==> config.mk <==
export PLATFORM = asap7
export DESIGN_NAME = mic1_uart_rx
export DESIGN_NICKNAME = d
export VERILOG_FILES = /design/src/rtl/mic1_uart_rx.sv
export SDC_FILE = /design/constraint.sdc
export NUM_CORES = 1
export LEC_CHECK = 0
export BUFFER_PORTS_ARGS = -buffer_cell BUFx2_ASAP7_75t_R
export CORE_MARGIN = 3
export CORE_UTILIZATION = 45
export CORNER = BC
export DETAILED_ROUTE_END_ITERATION = 10
export GPL_TIMING_DRIVEN = 1
export PLACE_DENSITY = 0.68
export SLEW_MARGIN = 40
export SYNTH_ARGS = -nofsm -noshare
export SYNTH_HDL_FRONTEND = slang
export SYNTH_SLANG_ARGS = --single-unit
==> constraint.sdc <==
# times in ps, capacitances in fF
create_clock -name clk -period 468 [get_ports clk]
set_clock_uncertainty 20 [all_clocks]
set_input_delay 23.4 -clock clk [delete_from_list [all_inputs] [get_ports clk]]
set_output_delay 23.4 -clock clk [all_outputs]
set_load 0.5 [all_outputs]
==> src/rtl/mic1_uart_rx.sv <==
// 8N1 UART receiver with a one-entry holding register and valid/ready output handshake.
// Flags framing errors (stop bit low) and overruns (byte lost to a full holding register).
module mic1_uart_rx #(
  parameter int CLK_DIV = 104
) (
  input  logic       clk,
  input  logic       reset,
  input  logic       ser_rx,
  output logic [7:0] rx_data,
  output logic       rx_valid,
  input  logic       rx_ready,
  output logic       frame_err,
  output logic       overrun,
  output logic [2:0] dbg_state
);

  localparam int CNT_W = $clog2(CLK_DIV);
  localparam logic [CNT_W-1:0] HALF_RELOAD = CNT_W'(CLK_DIV / 2 - 1);
  localparam logic [CNT_W-1:0] FULL_RELOAD = CNT_W'(CLK_DIV - 1);

  typedef enum logic [2:0] {
    S_IDLE      = 3'd0,
    S_START     = 3'd1,
    S_DATA      = 3'd2,
    S_STOP      = 3'd3,
    S_WAIT_HIGH = 3'd4
  } state_t;

  logic             r_sync1;
  logic             r_sync2;
  state_t           r_state;
  logic [CNT_W-1:0] r_cnt;
  logic [2:0]       r_bit_idx;
  logic [7:0]       r_shift;
  logic [7:0]       r_data;
  logic             r_valid;
  logic             r_frame_err;
  logic             r_overrun;

  logic w_rx_s;
  logic w_tick;
  logic w_xfer;

  assign w_rx_s = r_sync2;
  assign w_tick = (r_cnt == '0);
  // Handshake: a byte moves to the consumer on every cycle where rx_valid and
  // rx_ready are both 1; rx_data is held stable for as long as rx_valid is 1.
  assign w_xfer = r_valid & rx_ready;

  always_ff @(posedge clk) begin
    if (reset) begin
      r_sync1 <= 1'b1;
      r_sync2 <= 1'b1;
    end else begin
      r_sync1 <= ser_rx;
      r_sync2 <= r_sync1;
    end
  end

  always_ff @(posedge clk) begin
    if (reset) begin
      r_state     <= S_IDLE;
      r_cnt       <= '0;
      r_bit_idx   <= 3'd0;
      r_shift     <= 8'h00;
      r_data      <= 8'h00;
      r_valid     <= 1'b0;
      r_frame_err <= 1'b0;
      r_overrun   <= 1'b0;
    end else begin
      r_frame_err <= 1'b0;
      r_overrun   <= 1'b0;
      if (w_xfer) r_valid <= 1'b0;

      case (r_state)
        S_IDLE: begin
          if (!w_rx_s) begin
            r_cnt   <= HALF_RELOAD;
            r_state <= S_START;
          end
        end
        S_START, S_DATA, S_STOP: begin
          if (!w_tick) begin
            r_cnt <= r_cnt - CNT_W'(1);
          end else begin
            r_cnt <= FULL_RELOAD;
            if (r_state == S_START) begin
              // A start bit that is already high again at mid-bit was a glitch.
              if (w_rx_s) begin
                r_state <= S_IDLE;
              end else begin
                r_bit_idx <= 3'd0;
                r_state   <= S_DATA;
              end
            end else if (r_state == S_DATA) begin
              r_shift <= {w_rx_s, r_shift[7:1]};
              if (r_bit_idx == 3'd7) begin
                r_state <= S_STOP;
              end else begin
                r_bit_idx <= r_bit_idx + 3'd1;
              end
            end else if (w_rx_s) begin
              // Accept the byte if the holding register is empty or draining this cycle.
              if (!r_valid || rx_ready) begin
                r_data  <= r_shift;
                r_valid <= 1'b1;
              end else begin
                r_overrun <= 1'b1;
              end
              r_state <= S_IDLE;
            end else begin
              r_frame_err <= 1'b1;
              r_state     <= S_WAIT_HIGH;
            end
          end
        end
        S_WAIT_HIGH: begin
          if (w_rx_s) r_state <= S_IDLE;
        end
        default: r_state <= S_IDLE;
      endcase
    end
  end

  assign rx_data   = r_data;
  assign rx_valid  = r_valid;
  assign frame_err = r_frame_err;
  assign overrun   = r_overrun;
  assign dbg_state = r_state;

endmodule

Word-level counts from Yosys, hierarchy flattened
Cells that the tools add are included.
W data, S select, Z words.
Operators by class
  add/subtract/negate cells: 2
  equal/unequal tests: 11
  multiplexer cells: 25
  bitwise logic cells: 6
  reductions and logical operators: 14
Operators with widths (number)
  $mux W3: 11
  $mux W7: 2
  $pmux W7 S2: 1
  $ne A2 B2 Y1 const B: 5
  $mux W1: 9
  $pmux W3 S3: 1
  $reduce_and A4 Y1: 2
  $logic_not A7 Y1: 1
  $sub A7 B1 Y7 const B: 1
  $eq A3 B2 Y1 const B: 2
  $eq A3 B3 Y1 const B: 2
  $reduce_and A6 Y1: 1
  $reduce_or A6 Y1: 1
  $not A1 Y1: 5
  $reduce_and A5 Y1: 1
  $reduce_or A5 Y1: 1
  $ne A4 B4 Y1 const B: 1
  $reduce_bool A2 Y1: 2
  $add A3 B1 Y3 const B: 1
  $eq A3 B1 Y1 const B: 1
  $logic_not A3 Y1: 1
  $reduce_or A3 Y1: 1
  $mux W2: 1
  $reduce_and A2 Y1: 1
  3 further kinds: 3
Storage, ports and cells
  register bits after elaboration: 34
  input port bits: 4
  output and inout port bits: 14

Depth between registers and ports, before layout
Gate-level depths: netlist of the first run.
  depth in word-level cells: 8
  gate-level depth with buffers: 7

Least setup slack after synthesis of the first run
Ideal clock, no wire load.
  path kind: register to register
  start point: register r_cnt[0]
  end point: register r_data[5], in the netlist rx_data[5]
  data arrival time: 178.3 ps
  slack: 254.5 ps
  stages on the path, launching flop included: 8
  period minus slack after synthesis: 213.5 ps
  path through: DFFHQNx1 > AND4x2 > NAND2x2 > OR3x1 > BUFx6f > BUFx12f > NAND2x1 > OA211x2
On the way
  longest elaborated chain between the ends: 2
RTL lines
  start, declared: line 32  | logic [CNT_W-1:0] r_cnt;
  start signal, assigned: line 84  | r_cnt <= r_cnt - CNT_W'(1);
  $logic_not A7 Y1: line 45  | assign w_tick = (r_cnt == '0);
  $reduce_and A6 Y1 (no line)
  end signal, assigned: line 105  | r_data <= r_shift;
  end, declared: line 35  | logic [7:0] r_data;
Every way passes these cells.
A chain may end at the register's enable or synchronous reset.

Worst setup path in the final report of the first run
  start point: register r_state[2], in the netlist dbg_state[2]
  end point: register r_data[0], in the netlist rx_data[0]
On the way
  longest elaborated chain between the ends: 3
  elaborated cells on any way between the ends: 7
  classes of those cells: eq/ne (3); bitwise (2); reduce/logical (2)
RTL lines
  start, declared: line 31  | state_t r_state;
  start signal, assigned: line 62  | r_state <= S_IDLE;
  start signal, assigned: line 79  | r_state <= S_START;
  start signal, assigned: line 90  | r_state <= S_IDLE;
  $eq A3 B1 Y1 (tied with other cells): line 75, 87
  $reduce_or A3 Y1 / $not A1 Y1 (equally long branches)
  $reduce_and A6 Y1 (no line) (*)
Every way passes the cells marked *; elsewhere a longest branch is shown, timed or not.

==> impl_results.md, run 1 <==
* Status: completed
* Hold Path Class: input port to flip-flop
* Max_cap viols at 0
* Grt total ovfl at 0
* Largest net degree at the start of global routing at 29
* Post-synth top area cell: DFFHQNx1
* Final Cycle Share at 0.5300
* Initial Utilization at 0.4824
* Synth cell types at 26
* H-tree levels at 2
* Critical Path Start Type: flip-flop
* CP max FO at 16
* First-pass GRT wire length at 656 um
* Cell Pwr Density at 9017 nW/um2
* Sw Pwr at 0.07492 mW
* Synth Flop Type: DFFHQNx1
* Commonest cells in the synthesized netlist: DFFHQNx1 (34), INVx1 (28), NAND2x1 (25)
* Synthesized area per cell at 0.1268 um2
* CTS tree: built
* Crit Reg-Reg Endpoint: rx_data[0]
* Vias in the first global route at 1,410
* CTS Root Cell: BUFx2
* Post-Syn Area at 23.21 um2
* Port bufs at 17
* Internal at 0.1587 mW
* Clock Path Buffers at 2
* #FFs+latches synth at 34
* Post-route minimum period at 248.1 ps
* Setup TNS at 0 ps
* Detailed-router iteration count before antenna repair at 4
* Global Route Usage Sum at 0.02851
* Mapped Nets at 187
* Post-synthesis cell count at 183
* Pins Over Slew Limit at 0
* Ant diodes at 0
* Hold Path Stages at 5
* Drt drc at 0
* FF-to-FF path depth at 5
* Share of flip-flops with an asynchronous set or reset at 0
* DRT antenna net count at 0
* Fill count at 242
* Clock transition at path regs at 26 ps
* Switching share of total power at 0.3207
* Crit path DAT at 260 ps
* Final nets at 207
* Clk pwr share at 0.257
* Chip height at 13.18 um
* Final Hold Violating Endpoints at 0
* Dpl hpwl at 298.8 um
* Share of layout cells above drive strength 1 at 0.3480
* Worst relative slew slack at 0.6081
* Hold endpoint: overrun
* I/O pin count at 18
* Comb power frac at 0.207
* Most common cell in the netlist: DFFHQNx1
* Setup violators final at 0
* CP Class: flip-flop to flip-flop
* Via count at 1,537
* CTS resizes at 0
* Routability Congestion at 0.4947
* RSZ-0062 raised after global routing: false
* Synth warn at 1
* Fmax at 4.031 GHz
* Reg2Reg Launch Point: dbg_state[2]
* Top post-synthesis cells by area: DFFHQNx1 (43%), NAND2x1 (9.4%), OA211x2 (9.0%)
* Hold path start: rx_ready
* Area growth, synth to finish at 11.62%
* CTS Buf Count at 5
* Final wirelength at 406 um
* Die area at 173.7 um2
* Avg WL per Cell at 1.598 um
* Row count at 25
* Setup Fix Bufs, Post-CTS at 0
* Worst-Skew Late Latency at 39 ps
* CTS Hold Bufs at 8
* Slew @ Worst Pin at 125.4 ps
* CTS sink count at 34
* Static power due to leakage at 16.10 nW
* Routed vias/inst at 6.051
* Core area at 48.11 um2
* Capturing element type of the critical path: flip-flop
* Die width at 13.18 um
* Top cell type's share of synthesized area at 0.4271
* Hold slack at 6.479 ps
* Reg power frac at 0.536
* Reg2Reg Setup Slack at 220 ps
* IR Drop Worst-Case VDD at 0.002435 V
* Sequential element share of the synthesized area at 0.4271
* Crit path required time at 480 ps
* CP startpoint: dbg_state[2]
* Drt initial violations at 56
## power groups by stage
stage                     combinational [mW]  sequential, mW  clock, mW
after global placement                0.0461           0.129          0
after global routing                  0.0508           0.126     0.0642
after CTS                             0.0484           0.125     0.0608
after floorplan                       0.0452           0.127          0
final                                 0.0484           0.125     0.0600
after detailed placement              0.0468           0.130          0
## cells by family after synthesis
| kind of cell | count (synthesis) | synth area share |
|---|---|---|
| compound gates | 46 | 0.2205 |
| flops | 34 | 0.4271 |
| simple gates | 62 | 0.2456 |
| buf+inv | 41 | 0.1068 |
## worst max-delay path: stages (launching register included)
cell and delay (ps):
DFFHQNx1 76, INVx2 13, OR4x1 32, OR3x1 56, NAND2x1 18, OA211x2 22
## flip-flops by register name, summed over array words and instances, names as in the netlist
register / flops
frame_err: 1
dbg_state: 3
r_sync2: 1
r_bit_idx: 3
r_sync1: 1
rx_data: 8
r_cnt: 7
r_shift: 8
rx_valid: 1
overrun: 1
## how the worst max path moves through the flow
stage / to / slack [ps]
after global routing: rx_data[6] / 214
after detailed placement: rx_data[2] / 220
after global placement: rx_data[3] / 226
final: rx_data[0] / 220
after floorplan: rx_data[5] / 254
after CTS: rx_data[2] / 222
## stage by stage
stage | total power [mW] | setup WS [ps] | instance area (um2) | utilization | std cells
floorplan | 0.1724 | 254.5 | 23.21 | - | 183
global placement | 0.1755 | 226.1 | 24.71 | 0.5136 | 238
detailed placement | 0.1764 | 220.4 | 24.71 | 0.5136 | 238
CTS | 0.2344 | 221.9 | 25.91 | 0.5385 | 254
global route | 0.2406 | 213.9 | 25.91 | 0.5385 | 254
finish | 0.2336 | 219.9 | 25.91 | 0.5385 | 254
## layer usage
layer | up-vias | GRT usage | wire, um
M4 | 12 | 0.01208 | 24
M5 | 0 | 0.008870 | 7
M3 | 65 | 0.05187 | 191
M2 | 812 | 0.06562 | 182
M7 | - | 0 | 0
M1 | 648 | - | -
M6 | 0 | 0 | 0
## cell type report
| type | count | area [um2] | share of cell area |
|---|---|---|---|
| repair buffers | 25 | 1.823 | 0.07034 |
| multi-input cells | 108 | 10.82 | 0.4176 |
| clock buffers | 5 | 0.3645 | 0.01407 |
| clock inverters | 3 | 0.2479 | 0.009567 |
| flip-flops and latches | 34 | 9.914 | 0.3827 |
| inverters | 29 | 1.283 | 0.04952 |
| well taps | 50 | 1.458 | 0.05627 |
## cell usage in the layout (no fill, tap or decap), drive strengths merged
master  instances
AOI21           3
BUF            30
OR2             1
OA211          18
DFFHQN         34
AO221           1
AND2            4
AO21            9
OAI22           2
NOR2            6
NAND2          27
AND4            7
OA21            9
OR4             1
OAI21           3
AND3           10
INV            32
OR3             6
AOI211          1
Note: power is estimated with default switching activity, not from simulation.
==> run 2, diff against run 1 <==
--- a/config.mk
+++ b/config.mk
@@ -5,13 +5,14 @@
 export SDC_FILE = /design/constraint.sdc
 export NUM_CORES = 1
 export LEC_CHECK = 0
+export ABC_AREA = 1
 export BUFFER_PORTS_ARGS = -buffer_cell BUFx2_ASAP7_75t_R
 export CORE_MARGIN = 3
 export CORE_UTILIZATION = 45
 export CORNER = BC
 export DETAILED_ROUTE_END_ITERATION = 10
 export GPL_TIMING_DRIVEN = 1
-export PLACE_DENSITY = 0.68
+export PLACE_DENSITY = 0.7
 export SLEW_MARGIN = 40
 export SYNTH_ARGS = -nofsm -noshare
 export SYNTH_HDL_FRONTEND = slang
==> constraint.sdc (replaced) <==
# times in ps, capacitances in fF
create_clock -name clk -period 220 [get_ports clk]
set_clock_uncertainty 20 [all_clocks]
set_input_delay 11 -clock clk [delete_from_list [all_inputs] [get_ports clk]]
set_output_delay 11 -clock clk [all_outputs]
set_load 0.5 [all_outputs]
==> impl_results.md, run 2 <==
* Final Hold Violating Endpoints at 0
* Crit path required time at 233 ps
* Top cell type's share of synthesized area at 0.3542
* CTS Root Cell: BUFx2
* Setup violators final at 0
* Avg WL per Cell at 1.441 um
* CP max FO at 10
* Post-Syn Area at 27.99 um2
* Port bufs at 17
* Clock Path Buffers at 2
* Worst-Skew Late Latency at 39 ps
* Clock transition at path regs at 26 ps
* Slew @ Worst Pin at 57.32 ps
* Chip height at 13.89 um
* Core area at 59.19 um2
* Reg2Reg Launch Point: dbg_state[1]
* Delay of the slowest cell on the worst path at 60 ps
* Critical path, cell by cell: INVx5 > NOR2x1 > OAI21x1 > NAND2x1 > NOR2x2 > NAND3x1 > AOI21x1 > BUFx2
* Area growth, synth to finish at 17.03%
* Vias in the first global route at 1,640
* Routability Congestion at 0.5231
* Pre-CTS WS at 16.13 ps
* First-pass GRT wire length at 759 um
* Synthesized area per cell at 0.1296 um2
* Status: completed
* Die area at 192.8 um2
* Grt total ovfl at 0
* Crit Reg-Reg Endpoint: rx_data[3]
* Ant diodes at 0
* Final WS setup at 14.57 ps
* Reg2Reg Setup Slack at 15 ps
* Top post-synthesis cells by area: DFFHQNx1 (35%), AOI21x1 (12%), NAND3x1 (9.2%)
* Comb power frac at 0.321
* DRT antenna net count at 0
* Crit path max-delay family: simple AND/OR/NAND/NOR gates
* Crit path DAT at 218 ps
* Drt initial violations at 33
* Routed vias/inst at 5.569
* Via count at 1,732
* Slowest cell on the critical path: DFFHQNx2
* H-tree levels at 2
* Cell Pwr Density at 22,120 nW/um2
* Synth Flop Type: DFFHQNx1
* Post-synthesis cell count at 216
* Reg power frac at 0.378
* Sequential element share of the synthesized area at 0.3542
* RSZ-0062 raised after global routing: false
* Sw Pwr at 0.2472 mW
* Initial Utilization at 0.4729
* Share of layout cells above drive strength 1 at 0.3373
* Mapped Nets at 220
* Buf/Inv on CP at 2
* Dpl hpwl at 337.1 um
* Share of flip-flops with an asynchronous set or reset at 0
* Drt drc at 0
* Commonest cells in the synthesized netlist: DFFHQNx1 (34), INVx1 (34), AOI21x1 (30)
* Synth cell types at 28
* Max_cap viols at 0
* Largest net degree at the start of global routing at 17
* Die width at 13.89 um
* Fmax at 4.868 GHz
* Hold path start: rx_ready
* Post-route minimum period at 205.4 ps
* Setup TNS at 0 ps
* CP Class: flip-flop to flip-flop
* Final Cycle Share at 0.9338
* CTS Buf Count at 5
* Clk pwr share at 0.302
* Synth warn at 1
* I/O pin count at 18
* Row count at 28
* CTS sink count at 34
* Hold endpoint: overrun
* IR Drop Worst-Case VDD at 0.005914 V
* Hold Path Class: input port to flip-flop
* Internal at 0.4773 mW
* Worst relative slew slack at 0.8209
* CTS tree: built
* Pins Over Slew Limit at 0
* Critical Path Start Type: flip-flop
* Hold Path Stages at 5
* Final nets at 258
* Final Core Density at 0.5534
* Post-synth top area cell: DFFHQNx1
* Commonest non-fill, non-tap cell in the layout: INVx1
* Most frequent cells in the layout: INVx1 (34), DFFHQNx1 (33), BUFx2 (32), AOI21x1 (30), NAND3x1 (16)
* Switching share of total power at 0.3412
* Capturing element type of the critical path: flip-flop
* Detailed-router iteration count before antenna repair at 3
* Final wirelength at 448 um
* FF-to-FF path depth at 8
* Global Route Usage Sum at 0.02971
* Number of stages on the worst setup path at 8
* #FFs+latches synth at 34
* Static power due to leakage at 21.31 nW
run 2: per-stage QoR:
| step | std cells | power [mW] | hold WS (ps) | area [um2] |
|---|---|---|---|---|
| global placement | 285 | 0.4972 | 7.322 | 30.11 |
| floorplan | 216 | 0.4788 | -4.449 | 27.99 |
| global route | 311 | 0.7473 | 6.592 | 32.76 |
| CTS | 303 | 0.7136 | 5.235 | 31.99 |
| finish | 311 | 0.7245 | 6.229 | 32.76 |
| detailed placement | 285 | 0.4975 | 7.254 | 30.11 |
run 2: cell type report:
type                    instances  area [um2]
inverters                      39       1.925
clock buffers                   8       1.152
flip-flops and latches         34       9.929
multi-input cells             132       14.73
well taps                      56       1.633
repair buffers                 42       3.397
fillers                       342       26.43
run 2: cells by family (layout without fill, tap and decap cells):
kind of cell | Yosys count | in the layout | share of synthesized area
xor gates and xnor gates | 1 | 1 | 0.005729
DFF | 34 | 34 | 0.3542
buffers and inverters | 50 | 89 | 0.1198
AOI/OAI and AO/OA | 69 | 69 | 0.2693
and+or+nand+nor | 62 | 62 | 0.2510
run 2: power by group through the flow:
stage	registers [mW]	logic, mW	clock network [mW]
final	0.274	0.232	0.218
after global placement	0.283	0.214	0
after CTS	0.274	0.218	0.222
after detailed placement	0.284	0.214	0
after floorplan	0.278	0.201	0
after global routing	0.275	0.245	0.227
run 2: how the worst max path moves through the flow:
| stage | start | to | slack, ps |
|---|---|---|---|
| 3_5_place_dp | r_cnt[1] | rx_data[7] | 16 |
| 6_report | dbg_state[1] | rx_data[3] | 15 |
| 3_3_place_gp | dbg_state[1] | overrun | 18 |
| 4_1_cts | r_cnt[3] | rx_data[3] | 4 |
| 2_1_floorplan | r_cnt[1] | r_shift[7] | 23 |
| 5_1_grt | dbg_state[1] | rx_data[3] | 5 |
run 2: repair_timing:
action / 4_1_cts / 5_1_grt
endpoints found under the setup margin: 0 / 1
resized for setup: 0 / 1
hold endpoints to repair: 25 / 0
hold buffers: 10 / 0
setup buffers: 0 / 8
run 2: metal layers:
metal / vias to the layer above / track usage / part of all wire / routed length [um]
M7: - / 0 / 0 / 0
M6: 0 / 0 / 0 / 0
M5: 0 / 0.007429 / 0.018 / 8
M4: 13 / 0.01361 / 0.056 / 25
M3: 42 / 0.05564 / 0.48 / 214
M2: 910 / 0.06757 / 0.45 / 200
M1: 767 / - / - / -
run 2: worst reg2reg max path, stage delays in order, from the launching register on:
cell	delay (ps)
DFFHQNx2	60
INVx5	14
NOR2x1	14
OAI21x1	17
NAND2x1	12
NOR2x2	25
NAND3x1	13
AOI21x1	10
BUFx2	15
